<file path="src/rtl/servo_pkg.sv">
// Shared types for the servo command sequencer: ratio width, FSM states
// and the queued command payload.
package servo_pkg;

  localparam int unsigned PWM_RATIO_W = 8;
  localparam int unsigned CMD_DWELL_W = 16;

  typedef enum logic [1:0] {
    IDLE  = 2'd0,
    LOAD  = 2'd1,
    DWELL = 2'd2
  } seq_state_t;

  typedef struct packed {
    logic [PWM_RATIO_W-1:0] ratio;
    logic [CMD_DWELL_W-1:0] dwell;
  } cmd_t;

endpackage

</file>
<file path="src/rtl/servo_cmd_seq_if.sv">
// Command push channel (valid/ready with ratio and dwell payload) into the
// servo command sequencer.
interface servo_cmd_seq_if #(
  parameter int unsigned DWELL_W = servo_pkg::CMD_DWELL_W
) ();

  logic                               cmd_valid;
  logic                               cmd_ready;
  logic [servo_pkg::PWM_RATIO_W-1:0]  cmd_ratio;
  logic [DWELL_W-1:0]                 cmd_dwell;

  modport master (
    output cmd_valid,
    output cmd_ratio,
    output cmd_dwell,
    input  cmd_ready
  );

  modport slave (
    input  cmd_valid,
    input  cmd_ratio,
    input  cmd_dwell,
    output cmd_ready
  );

endinterface

</file>
<file path="src/rtl/servo_cmd_fifo.sv">
// Synchronous command FIFO with push/pop/flush; head is read combinationally,
// level is registered. Flush wins over push and pop in the same cycle.
module servo_cmd_fifo
  import servo_pkg::*;
#(
  parameter int unsigned DEPTH = 4
) (
  input  logic                     clock,
  input  logic                     reset_n,
  input  logic                     push,
  input  logic                     pop,
  input  logic                     flush,
  input  cmd_t                     wdata,
  output cmd_t                     head_c,
  output logic                     full_c,
  output logic                     empty_c,
  output logic [$clog2(DEPTH):0]   level
);

  localparam int unsigned AW = $clog2(DEPTH);
  localparam int unsigned LW = AW + 1;

  cmd_t          mem [DEPTH];
  logic [AW-1:0] wr_ptr;
  logic [AW-1:0] rd_ptr;
  logic          do_push;
  logic          do_pop;

  assign full_c  = (level == LW'(DEPTH));
  assign empty_c = (level == '0);
  assign head_c  = mem[rd_ptr];

  assign do_push = push && !full_c && !flush;
  assign do_pop  = pop && !empty_c && !flush;

  // Pointers wrap naturally because DEPTH is a power of two.
  always_ff @(posedge clock or negedge reset_n) begin
    if (!reset_n) begin
      wr_ptr <= '0;
      rd_ptr <= '0;
      level  <= '0;
    end else if (flush) begin
      wr_ptr <= '0;
      rd_ptr <= '0;
      level  <= '0;
    end else begin
      if (do_push) wr_ptr <= wr_ptr + AW'(1);
      if (do_pop)  rd_ptr <= rd_ptr + AW'(1);
      unique case ({do_push, do_pop})
        2'b10:   level <= level + LW'(1);
        2'b01:   level <= level - LW'(1);
        default: level <= level;
      endcase
    end
  end

  // Storage needs no reset: entries are only read after being written.
  always_ff @(posedge clock) begin
    if (do_push) mem[wr_ptr] <= wdata;
  end

endmodule

</file>
<file path="src/rtl/servo_cmd_seq.sv">
// Command sequencer feeding servo_ctrl: pops (ratio, dwell) commands and holds
// each ratio for its dwell. Optional ratio clamp enabled by `SERVO_CLAMP_EN.
module servo_cmd_seq
  import servo_pkg::*;
#(
  parameter int unsigned            FIFO_DEPTH = 4,
  parameter int unsigned            DWELL_W    = CMD_DWELL_W,
  parameter logic [PWM_RATIO_W-1:0] PARK_RATIO = 8'd20
) (
  input  logic                           clock,
  input  logic                           reset_n,
  input  logic                           seq_enable,
  input  logic                           abort,
  servo_cmd_seq_if.slave                 cmd,
`ifdef SERVO_CLAMP_EN
  input  logic [PWM_RATIO_W-1:0]         min_pwm_ratio,
  input  logic [PWM_RATIO_W-1:0]         max_pwm_ratio,
`endif
  output logic                           pwm_enable,
  output logic [PWM_RATIO_W-1:0]         start_pwm_ratio,
  output logic [PWM_RATIO_W-1:0]         target_pwm_ratio,
  output logic                           busy,
  output logic [$clog2(FIFO_DEPTH):0]    fifo_level,
  output logic                           cmd_done
);

  seq_state_t               state;
  logic [DWELL_W-1:0]       dwell_cnt;
  logic [DWELL_W-1:0]       head_dwell_c;
  logic [PWM_RATIO_W-1:0]   ratio_c;
  cmd_t                     wdata_c;
  cmd_t                     head_c;
  logic                     full_c;
  logic                     empty_c;
  logic                     push_c;
  logic                     pop_c;

  assign start_pwm_ratio = PARK_RATIO;
  assign cmd.cmd_ready   = !full_c && !abort;
  assign push_c          = cmd.cmd_valid && cmd.cmd_ready;
  assign pop_c           = (state == LOAD);
  assign wdata_c         = '{ratio: cmd.cmd_ratio, dwell: CMD_DWELL_W'(cmd.cmd_dwell)};
  assign head_dwell_c    = DWELL_W'(head_c.dwell);

  servo_cmd_fifo #(
    .DEPTH (FIFO_DEPTH)
  ) u_fifo (
    .clock   (clock),
    .reset_n (reset_n),
    .push    (push_c),
    .pop     (pop_c),
    .flush   (abort),
    .wdata   (wdata_c),
    .head_c  (head_c),
    .full_c  (full_c),
    .empty_c (empty_c),
    .level   (fifo_level)
  );

  // Ratio presented on load; the floor check is evaluated first so it wins
  // when the limits are inverted.
  always_comb begin
    ratio_c = head_c.ratio;
`ifdef SERVO_CLAMP_EN
    if (head_c.ratio < min_pwm_ratio) begin
      ratio_c = min_pwm_ratio;
    end else if (head_c.ratio > max_pwm_ratio) begin
      ratio_c = max_pwm_ratio;
    end
`endif
  end

  // cmd_done is registered one edge early so it lines up with the cycle in
  // which the dwell counter reads zero.
  always_ff @(posedge clock or negedge reset_n) begin
    if (!reset_n) begin
      state            <= IDLE;
      dwell_cnt        <= '0;
      target_pwm_ratio <= PARK_RATIO;
      pwm_enable       <= 1'b0;
      busy             <= 1'b0;
      cmd_done         <= 1'b0;
    end else begin
      pwm_enable <= seq_enable;
      cmd_done   <= 1'b0;
      if (abort) begin
        state            <= IDLE;
        busy             <= 1'b0;
        dwell_cnt        <= '0;
        target_pwm_ratio <= PARK_RATIO;
      end else begin
        unique case (state)
          IDLE: begin
            if (seq_enable && !empty_c) begin
              state <= LOAD;
              busy  <= 1'b1;
            end
          end
          LOAD: begin
            target_pwm_ratio <= ratio_c;
            dwell_cnt        <= head_dwell_c;
            cmd_done         <= (head_dwell_c == '0);
            state            <= DWELL;
            busy             <= 1'b1;
          end
          DWELL: begin
            if (dwell_cnt != '0) begin
              dwell_cnt <= dwell_cnt - DWELL_W'(1);
              cmd_done  <= (dwell_cnt == DWELL_W'(1));
            end else if (seq_enable && !empty_c) begin
              state <= LOAD;
            end else begin
              state <= IDLE;
              busy  <= 1'b0;
            end
          end
          default: begin
            state <= IDLE;
            busy  <= 1'b0;
          end
        endcase
      end
    end
  end

endmodule

</file>
<file path="src/flat_wrapper.sv">
// flat-port wrapper written by rule: the top's interface ports become plain ports
module servo_cmd_seq_flat import servo_pkg::*;
#(
  parameter int unsigned            FIFO_DEPTH = 4,
  parameter int unsigned            DWELL_W    = CMD_DWELL_W,
  parameter logic [PWM_RATIO_W-1:0] PARK_RATIO = 8'd20
)
  (clock, reset_n, seq_enable, abort, pwm_enable, start_pwm_ratio, target_pwm_ratio, busy, fifo_level, cmd_done, cmd_cmd_valid, cmd_cmd_ratio, cmd_cmd_dwell, cmd_cmd_ready);
  servo_cmd_seq_if #(.DWELL_W(DWELL_W)) cmd_i ();
  input  logic clock;
  input  logic reset_n;
  input  logic seq_enable;
  input  logic abort;
  output logic pwm_enable;
  output logic [PWM_RATIO_W-1:0] start_pwm_ratio;
  output logic [PWM_RATIO_W-1:0] target_pwm_ratio;
  output logic busy;
  output logic [$clog2(FIFO_DEPTH):0] fifo_level;
  output logic cmd_done;
  input wire logic [$bits(cmd_i.cmd_valid)-1:0] cmd_cmd_valid;
  input wire logic [$bits(cmd_i.cmd_ratio)-1:0] cmd_cmd_ratio;
  input wire logic [$bits(cmd_i.cmd_dwell)-1:0] cmd_cmd_dwell;
  output wire logic [$bits(cmd_i.cmd_ready)-1:0] cmd_cmd_ready;
  assign cmd_i.cmd_valid = cmd_cmd_valid;
  assign cmd_i.cmd_ratio = cmd_cmd_ratio;
  assign cmd_i.cmd_dwell = cmd_cmd_dwell;
  assign cmd_cmd_ready = cmd_i.cmd_ready;
  servo_cmd_seq #(.FIFO_DEPTH(FIFO_DEPTH), .DWELL_W(DWELL_W), .PARK_RATIO(PARK_RATIO)) u_core (.clock(clock), .reset_n(reset_n), .seq_enable(seq_enable), .abort(abort), .cmd(cmd_i), .pwm_enable(pwm_enable), .start_pwm_ratio(start_pwm_ratio), .target_pwm_ratio(target_pwm_ratio), .busy(busy), .fifo_level(fifo_level), .cmd_done(cmd_done));
endmodule
</file>
<file path="config.mk">
export PLATFORM = asap7
export DESIGN_NAME = servo_cmd_seq_flat
export DESIGN_NICKNAME = d
export VERILOG_FILES = /design/src/rtl/servo_pkg.sv /design/src/rtl/servo_cmd_seq_if.sv /design/src/rtl/servo_cmd_fifo.sv /design/src/rtl/servo_cmd_seq.sv /design/src/flat_wrapper.sv
export SDC_FILE = /design/constraint.sdc
export NUM_CORES = 1
export LEC_CHECK = 0
export ABC_AREA = 0
export BUFFER_PORTS_ARGS = -buffer_cell BUFx3_ASAP7_75t_R
export CORE_ASPECT_RATIO = 0.75
export CORE_MARGIN = 2
export CORE_UTILIZATION = 45
export CORNER = TC
export DETAILED_ROUTE_END_ITERATION = 8
export PLACE_DENSITY = 0.69
export SLEW_MARGIN = 10
export SYNTH_ARGS = -nofsm -noshare
export SYNTH_HDL_FRONTEND = slang
export SYNTH_SLANG_ARGS = --single-unit
</file>
<file path="constraint.sdc">
# times in ps, capacitances in fF
create_clock -name clock -period 920 [get_ports clock]
set_input_delay 92 -clock clock [delete_from_list [all_inputs] [get_ports clock]]
set_output_delay 92 -clock clock [all_outputs]
set_load 2 [all_outputs]
</file>
==> results.yml, run 1 <==
clock_tree:
  hold_buffers: 0
  cts_resized: 0
  cts.sinks: 132
  postCtsSetupBuffers: 0
  clk_pin_slew_ps: 15
  cts_tree: "built"
  cts.path.max_buffers: 2
  root_buffer: "BUFx4"
  clk_latency_ps: 86
  numCtsBuffers: 17
  htree_levels: 4
global_routing:
  grt_use_total_pct: 6.628
  overflow: 0
  grt_pass1_vias: 5773
  grt_pass1_wl_mm: 2.933
  grt_max_degree: 82
floorplanning:
  die_x_um: 20.68
  die_h_um: 16.51
  rows: 45
  coreArea_um2: 201.4
  start_util_pct: 46.64
  dieArea_um2: 341.5
  io_pins: 52
run:
  drv_cap: 0
drt:
  avgViaCountPerCell: 7.223
  routedWlPerCell_um: 2.069
  ant_nets: 0
  drt-total-wl_mm: 1.837
  drcViolationCount: 0
  vias: 6414
  drt_iter0_drc: 291
  first_pass_iters: 4
synthesis:
  synthAdderAreaFrac_pct: 0
  synth_compound_area_share_pct: 24.58
  yosysSeqAreaShare_pct: 44.33
  synth-xor-area-share_pct: 0.6829
  avgSynthCellArea_um2: 0.1276
  synth-seq-cells: 132
  synth_top_area_share_pct: 29.80
  yosys.area_share.simple_pct: 22.09
  yosysUniqueCellTypes: 34
  synth_comb_area_leader: "compound AO/OA/AOI/OAI gates"
  yosysWarnings: 1
  yosysTopAreaCell: "DFFHQNx1"
  syn_area_um2: 93.94
  syn-instance-count: 736
  synth.area.top_cells: "DFFHQNx1 30%, AO21x1 15%, DFFASRHQNx1 15%"
placed_design:
  numPortBuffers: 43
  place.gp.congestion: 0.5808
  hpwl_mm: 1.253
  pre_cts_slack_ps: 392.4
power_and_ir_drop:
  p_leak_uw: 0.08389
  finalPower_uw: 591.4
  power.density_mw_per_mm2: 5713
  ir_drop_uv: 2067
min_path:
  hold_path_class: "in -> reg"
sta:
  finalSetupViolCount: 0
  setup_tns_ps: 0
  timing.hold.ws_ps: 8.281
  max_slew_margin_pct: 11.15
  period_needed_ps: 531.3
  clock_skew_ps: 6.624
  fin_crit_sh_pct: 57.75
  fmax_ghz: 1.882
  setup_ws_ps: 388.7
  rsz0062_at_grt: "false"
  maxSlewViolCount: 0
  worst_slew_pin_slew_ps: 284.3
  finalHoldViolations: 0
critical_path:
  startpoint_type: "flop"
  reg2reg_slack_ps: 389
  end_kind: "flop"
  criticalPathCategory: "reg -> reg"
  cp.arrival_ps: 592
  critPathRequiredTime_ps: 981
  crit_fanout: 32
finish:
  syn_to_final_growth_pct: 10.20
  layout.nets: 814
  final_layout_size_suffix_gt1_share_pct: 21.18
  postLayoutCoreUtil_pct: 51.39
  diodes: 0
outcome:
  status: "finished, final reports clean"
[layer usage]
layer | track usage (%) | up-vias | routed length, um
M6 | 0 | 0 | 0
M3 | 11.52 | 404 | 775
M7 | 0 | - | 0
M5 | 1.816 | 2 | 54
M1 | - | 2515 | -
M4 | 2.648 | 50 | 215
M2 | 16.51 | 3443 | 791
[layout make-up]
cell class                      count  area [um2]
Clock buffer                       26       5.147
Multi-Input combinational cell    473       44.48
Inverter                           72       3.149
Timing Repair Buffer               45       3.937
Clock inverter                      6      0.6124
Fill cell                        1007       97.90
Sequential cell                   132       41.64
Tap cell                           90       2.624
Tie cell                           44       1.925
[placed cells by master, fill, tap and decap left out, types with 4 or more instances in the layout]
master,synthesis,final
AND2x2,32,32
TIEHIx1,1,38
AND3x1,16,16
AND4x1,11,11
OR3x1,18,18
AO32x1,6,6
BUFx10,0,18
OR4x1,4,4
OAI21x1,14,14
NAND2x1,44,44
OA21x2,14,14
NOR2x1,95,95
OA211x2,37,37
DFFHQNx1,96,96
INVx1,72,72
TIELOx1,1,6
DFFASRHQNx1,36,36
AO21x1,159,159
OR2x2,4,4
BUFx3,8,45
[flip-flops by register name, indices dropped and copies added (netlist names)]
| name | flops |
|---|---|
| u_core.dwell_cnt | 16 |
| u_core.cmd_done | 1 |
| u_core.busy | 1 |
| u_core.state | 2 |
| u_core.u_fifo.level | 3 |
| u_core.u_fifo.mem | 96 |
| u_core.u_fifo.wr_ptr | 2 |
| u_core.pwm_enable | 1 |
| u_core.u_fifo.rd_ptr | 2 |
| u_core.target_pwm_ratio | 8 |
[synthesized netlist by cell type]
| master | n |
|---|---|
| AND5x1 | 1 |
| NAND2x1 | 44 |
| OR5x1 | 3 |
| AND3x1 | 16 |
| INVx1 | 72 |
| AOI21x1 | 3 |
| AO21x1 | 159 |
| AND4x1 | 11 |
| NAND3x1 | 1 |
| NAND2x2 | 1 |
| NOR2x1 | 95 |
| OA21x2 | 14 |
| NOR3x1 | 1 |
| OAI21x1 | 14 |
| BUFx3 | 8 |
| TIEHIx1 | 1 |
| OR2x2 | 4 |
| XNOR2x2 | 3 |
| BUFx6f | 1 |
| DFFASRHQNx1 | 36 |
| OA211x2 | 37 |
| AO221x1 | 2 |
| TIELOx1 | 1 |
| DFFHQNx1 | 96 |
| OR4x1 | 4 |
| XOR2x2 | 1 |
| AND2x2 | 32 |
| OR3x1 | 18 |
| BUFx2 | 46 |
| AO22x1 | 2 |
| AOI221x1 | 1 |
| AO32x1 | 6 |
| BUFx12f | 1 |
| BUFx4f | 1 |
[through the flow]
step	area, um2	cells
2_1_floorplan	95.78	778
3_3_place_gp	97.76	856
3_5_place_dp	97.76	856
4_1_cts	103.5	888
6_report	103.5	888
5_1_grt	103.5	888
[final timing paths]
path                                                        startpoint                                endpoint  cells past startpoint
worst max-delay path               u_core.u_fifo.rd_ptr[1]$_DFFE_PN0P_               u_core.cmd_done$_DFF_PN0_                      6
worst min-delay path                                        seq_enable             u_core.pwm_enable$_DFF_PN0_                      1
worst max register to register     u_core.u_fifo.rd_ptr[1]$_DFFE_PN0P_               u_core.cmd_done$_DFF_PN0_                      6
worst min register to register  u_core.target_pwm_ratio[1]$_DFFE_PN0P_  u_core.target_pwm_ratio[1]$_DFFE_PN0P_                      1
max in group asynchronous                                      reset_n  u_core.target_pwm_ratio[2]$_DFFE_PN1P_                      1
min in group asynchronous                                      reset_n         u_core.dwell_cnt[9]$_DFFE_PN0P_                      1
[kinds of logic (layout without fill, tap and decap cells)]
kind of cell | after synthesis | after routing
simple gates | 231 | 231
xor+xnor | 4 | 4
buf+inv | 129 | 149
flops | 132 | 132
compound gates | 238 | 238
other cells | 2 | 44
[power breakdown]
group	internal, uW	switching, uW	leakage (uW)
Clock	119	72.4	0.00839
Combinational	79.8	59.7	0.0483
Sequential	228	32.6	0.0273
[worst max-delay path, cell delays in order (launching register included)]
cell and delay, ps:
DFFASRHQNx1 151, INVx1 114, OA211x2 82, OR4x1 39, OR5x1 48, OR5x1 49
AOI221x1 17
(Power assumes the default switching activity.)
==> run 2, diff against run 1 <==
ABC_AREA = 1   (was 0)
PLACE_DENSITY = 0.72   (was 0.69)
clock period = 480 ps   (was 920 ps; I/O delays follow)
==> run 2 against run 1 <==
Effect of this change: cell count up 7.1%; die area up 6.8%; largest power group is now combinational cells; worst setup slack worse by 260 ps; maximum frequency is 51% higher; clock power up 97%.
==> results.yml, run 2 <==
outcome:
  status: "finished, final reports clean"
finish:
  syn_to_final_growth_pct: 11.17
  largest_reg_flops: 96
  top_register: "u_core.u_fifo.mem"
  diodes: 0
  nFillCells: 1135
  layout.nets: 873
  fin_area_um2: 113.5
  final_cell_mix: "177 x NOR2x1, 96 x DFFHQNx1, 75 x AO21x2, 60 x AO21x1"
  top_regs: "u_core.u_fifo.mem (96), u_core.dwell_cnt (16), u_core.target_pwm_ratio (8)"
  final_common_cell: "NOR2x1"
  final_layout_size_suffix_gt1_share_pct: 29.17
placed_design:
  placed_area_um2: 104.3
  hpwl_mm: 1.211
  numPortBuffers: 43
  place.gp.congestion: 0.5570
critical_path:
  reg2reg_slack_ps: 127
  end_kind: "flop"
  crit_fanout: 14
  cp.arrival_ps: 416
  reg2reg_from: "u_core.state[0]$_DFFE_PN0P_"
  criticalPathCategory: "reg -> reg"
  critPathRequiredTime_ps: 543
  rr_worst_depth: 8
  startpoint_type: "flop"
  rr_endpoint: "u_core.dwell_cnt[6]$_DFFE_PN0P_"
sta:
  finalSetupViolCount: 0
  worst_slew_pin_slew_ps: 193.7
  period_needed_ps: 352.6
  rsz0062_at_grt: "false"
  finalHoldViolations: 0
  maxSlewViolCount: 0
  max_slew_margin_pct: 39.46
  setup_tns_ps: 0
  fin_crit_sh_pct: 73.45
  clock_skew_ps: 7.077
  fmax_ghz: 2.836
power_and_ir_drop:
  ir_drop_uv: 4018
  p_leak_uw: 0.08999
  power.density_mw_per_mm2: 16060
floorplanning:
  die_h_um: 17.05
  io_pins: 52
  dieArea_um2: 364.6
  die_x_um: 21.39
  rows: 47
  start_util_pct: 46.42
  coreArea_um2: 220.0
drt:
  vias: 6539
  drt-total-wl_mm: 1.865
  drcViolationCount: 0
  first_pass_iters: 3
  avgViaCountPerCell: 6.876
  ant_nets: 0
  routedWlPerCell_um: 1.961
  drt_iter0_drc: 142
run:
  drv_cap: 0
synthesis:
  synth-seq-cells: 132
  synth_top_area_share_pct: 27.42
  ys_async_sr_fraction_pct: 27.27
  synth.area.top_cells: "DFFHQNx1 27%, NOR2x1 15%, DFFASRHQNx1 13%"
  syn-instance-count: 744
  dominantRegCellSynth: "DFFHQNx1"
  syn_area_um2: 102.1
  yosysTopAreaCell: "DFFHQNx1"
  yosysSeqAreaShare_pct: 40.78
  avgSynthCellArea_um2: 0.1372
  synth.most_common_cell: "NOR2x1"
  yosysUniqueCellTypes: 37
  yosysWarnings: 1
  ys_top_cells_by_count: "177 x NOR2x1, 96 x DFFHQNx1, 75 x AO21x2"
clock_tree:
  cts_tree: "built"
  cts_resized: 0
  clk_pin_slew_ps: 16
  htree_levels: 4
  cts.path.max_buffers: 2
  postCtsSetupBuffers: 0
  hold_buffers: 35
  numCtsBuffers: 17
  clk_latency_ps: 85
  root_buffer: "BUFx4"
  cts.sinks: 132
global_routing:
  grt_pass1_vias: 5846
  grt_use_total_pct: 6.399
  overflow: 0
  grt_pass1_wl_mm: 2.991
  grt_max_degree: 50
min_path:
  min_from: "cmd_cmd_ratio[4]"
  holdPathEnd: "u_core.u_fifo.mem[3][20]$_DFFE_PP_"
  hold_path_class: "in -> reg"
  holdPathStages: 3
==> run 2: changes by cell type in the layout (fill, tap and decap cells not counted), sizes merged, moves of 15 or more <==
cell	delta
AND2	-15
AO21	-24
BUF	+41
INV	-18
NOR2	+87
OA211	-37
OAI21	+33
OAI22	+16
==> run 2: layout make-up <==
cell class	count	area [um2]	area share (%)
multi-input cells	507	51.12	45.04
clock buffers	24	5.045	4.444
inverters	54	2.581	2.274
flip-flops and latches	132	41.64	36.69
tie cells	44	1.925	1.696
clock inverters	8	1.283	1.130
repair buffers	88	7.173	6.320
well taps	94	2.741	2.415
==> run 2: cells by family (layout without fill, tap and decap cells) <==
logic type / Yosys count / count (layout) / share of synthesized area, %
buffers and inverters: 103 / 174 / 9.068
other: 2 / 44 / 0.08568
xor gates and xnor gates: 5 / 5 / 0.7854
AOI/OAI and AO/OA: 240 / 240 / 25.02
DFF: 132 / 132 / 40.78
and+or+nand+nor: 262 / 262 / 24.26
==> run 2: how the worst max path moves through the flow <==
stage                     cells past startpoint                                 end                          startpoint  slack, ps
final                                         8     u_core.dwell_cnt[6]$_DFFE_PN0P_         u_core.state[0]$_DFFE_PN0P_        127
after detailed placement                      7  u_core.u_fifo.level[0]$_DFFE_PN0P_         u_core.state[0]$_DFFE_PN0P_        135
after global routing                          8   u_core.u_fifo.mem[3][6]$_DFFE_PP_  u_core.u_fifo.level[1]$_DFFE_PN0P_        113
after CTS                                     8     u_core.dwell_cnt[6]$_DFFE_PN0P_         u_core.state[0]$_DFFE_PN0P_        132
after global placement                        7  u_core.u_fifo.level[0]$_DFFE_PN0P_         u_core.state[0]$_DFFE_PN0P_        139
after floorplan                               9  u_core.u_fifo.mem[3][10]$_DFFE_PP_  u_core.u_fifo.level[1]$_DFFE_PN0P_        193
==> run 2: layer usage <==
layer  share of wire (%)  wire [um]  vias to the layer above  global-route usage, %
M5                   2.3         42                        0                  1.438
M3                    44        812                      295                  11.34
M7                     0          0                        -                      0
M1                     -          -                     2608                      -
M4                   7.6        142                       47                  2.200
M6                     0          0                        0                      0
M2                    46        867                     3589                  16.28
==> run 2: through the flow <==
| stage | utilization, % | setup WS [ps] | power, uW | cells | hold slack, ps |
|---|---|---|---|---|---|
| after floorplan | - | 193.5 | 1325 | 786 | 21.33 |
| after global placement | 47.40 | 139.2 | 1445 | 879 | 53.94 |
| after detailed placement | 47.40 | 135.3 | 1448 | 879 | 53.95 |
| after CTS | 51.43 | 131.7 | 1826 | 946 | 0.1955 |
| after global routing | 51.60 | 112.9 | 1886 | 951 | 0.08352 |
| final | 51.60 | 127.4 | 1823 | 951 | 3.547 |
==> run 2: report_power, final <==
group | leakage, uW | internal (uW) | switching, uW
registers | 0.0274 | 533 | 112
logic | 0.0539 | 374 | 427
clock network | 0.00869 | 230 | 147
==> run 2: worst max-delay path, stage by stage (launching register included) <==
cell,delay (ps)
DFFASRHQNx1,77
INVx1,45
NOR2x1,18
BUFx3,35
INVx1,50
BUFx3,44
AND2x2,24
AO21x1,15
AO21x2,20
==> run 3, diff against run 2 <==
ABC_AREA = 0   (was 1)
clock period = 299 ps   (was 480 ps; I/O delays follow)
==> run 3 against run 2 <==
Effect of this change: the run now ends with setup timing unresolved; core utilization grew 5.1 points; critical path depth is 1 lower; first-iteration DRC count is 61% higher; non-clock buffer count grew 82; critical path type unchanged; largest cell class unchanged; largest power group is now registers; highest routed layer unchanged.
==> results.yml, run 3 (synthesized netlist as in run 1, its figures left out) <==
floorplanning:
  die_h_um: 16.51
  coreArea_um2: 201.4
  start_util_pct: 46.64
  rows: 45
  dieArea_um2: 341.5
  die_x_um: 20.68
  io_pins: 52
finish:
  top_regs: "u_core.u_fifo.mem (96), u_core.dwell_cnt (16), u_core.target_pwm_ratio (8)"
  largest_reg_flops: 96
  final_layout_size_suffix_gt1_share_pct: 32.10
  top_register: "u_core.u_fifo.mem"
  final_cell_mix: "159 x AO21x1, 96 x DFFHQNx1, 95 x NOR2x1, 90 x BUFx3"
  final_cells: 1012
  layout.nets: 939
  final_common_cell: "AO21x1"
  syn_to_final_growth_pct: 21.51
  diodes: 0
  fin_area_um2: 114.1
drt:
  routedWlPerCell_um: 1.938
  wl_m4_um: 209
  drcViolationCount: 0
  drt_iter0_drc: 229
  first_pass_iters: 3
  m2Wirelength_um: 867
  drt-total-wl_mm: 1.961
  vias: 7017
  avgViaCountPerCell: 6.934
  wl_m3_um: 839
  ant_nets: 0
placed_design:
  place.gp.congestion: 0.5680
  dp_cells: 909
  hpwl_mm: 1.363
  placed_area_um2: 103.1
  pre_cts_slack_ps: -21.60
  numPortBuffers: 43
clock_tree:
  clk_pin_slew_ps: 15
  clk_latency_ps: 86
  htree_levels: 4
  cts.sinks: 132
  cts_tree: "built"
  cts.path.max_buffers: 2
  root_buffer: "BUFx4"
  numCtsBuffers: 17
outcome:
  violations: "setup timing"
  status: "finished, violations left"
sta:
  setup_ws_ps: -20.49
  period_needed_ps: 319.5
  setup_tns_ps: -20.49
  max_slew_margin_pct: 47.17
  rsz0062_at_grt: "true"
  finalSetupViolCount: 1
  finalHoldViolations: 0
  worst_slew_pin_slew_ps: 169.1
  fin_crit_sh_pct: 106.9
  fmax_ghz: 3.130
  clock_skew_ps: 6.648
  maxSlewViolCount: 0
critical_path:
  rr_worst_depth: 7
  crit_fanout: 15
  cp.arrival_ps: 382
  criticalPathCategory: "reg -> reg"
  startpoint_type: "flop"
  critPathRequiredTime_ps: 362
  end_kind: "flop"
global_routing:
  grt_max_degree: 49
  grt_pass1_vias: 6312
  grt_pass1_wl_mm: 3.128
  overflow: 0
  grt_use_total_pct: 7.012
power_and_ir_drop:
  p_leak_uw: 0.1009
  ir_drop_uv: 5820
  finalPower_uw: 1864
  power.density_mw_per_mm2: 16330
min_path:
  holdPathStages: 4
  hold_path_class: "in -> reg"
run:
  drv_cap: 0
## run 3: report_power, final
| group | switching, uW | leakage [uW] | internal (uW) |
|---|---|---|---|
| clock network | 225 | 0.00841 | 365 |
| registers | 100 | 0.0273 | 702 |
| logic | 193 | 0.0652 | 278 |
## run 3: cell type report
cell class                      instances  area (um2)
Inverter                               72       3.149
Fill cell                            1070       87.28
Clock inverter                          7      0.6707
Tie cell                               44       1.925
Tap cell                               90       2.624
Multi-Input combinational cell        473       44.53
Clock buffer                           24       5.059
Sequential cell                       132       41.64
Timing Repair Buffer                  170       14.55
## run 3: metal layers
metal / GRT usage [%] / share of wire (%) / up-vias
M1: - / - / 2764
M7: 0 / 0 / -
M3: 12.53 / 43 / 382
M5: 1.419 / 2.3 / 0
M4: 2.344 / 11 / 47
M2: 17.90 / 44 / 3824
M6: 0 / 0 / 0
## run 3: final timing paths
path	start	end	slack (ps)
min	cmd_cmd_dwell[7]	u_core.u_fifo.mem[1][7]$_DFFE_PP_	3
min reg2reg	u_core.target_pwm_ratio[3]$_DFFE_PN0P_	u_core.target_pwm_ratio[3]$_DFFE_PN0P_	57
max in group asynchronous	reset_n	u_core.target_pwm_ratio[2]$_DFFE_PN1P_	209
max reg2reg	u_core.u_fifo.rd_ptr[0]$_DFFE_PN0P_	u_core.cmd_done$_DFF_PN0_	-20
min in group asynchronous	reset_n	u_core.dwell_cnt[6]$_DFFE_PN0P_	5
max	u_core.u_fifo.rd_ptr[0]$_DFFE_PN0P_	u_core.cmd_done$_DFF_PN0_	-20
## run 3: per-stage QoR
stage | hold slack, ps | utilization, %
floorplan | 3.232 | -
global placement | 35.24 | 51.18
detailed placement | 35.22 | 51.18
CTS | 0.06950 | 56.45
global route | 0.7443 | 56.67
finish | 3.241 | 56.67
## run 3: critical path, stage by stage, from the launching register on
cell and delay (ps):
DFFASRHQNx1 70, BUFx3 41, NAND2x1 12, OA211x2 38
OR4x1 38, OR5x1 37, OR5x1 44, AOI221x1 17
## run 3: what timing repair did
item	CTS	global route
hold buffers	67	3
pin swaps	0	3
setup endpoints to repair	1	7
resized for setup	0	3
setup buffers	0	2
hold endpoints to repair	138	5
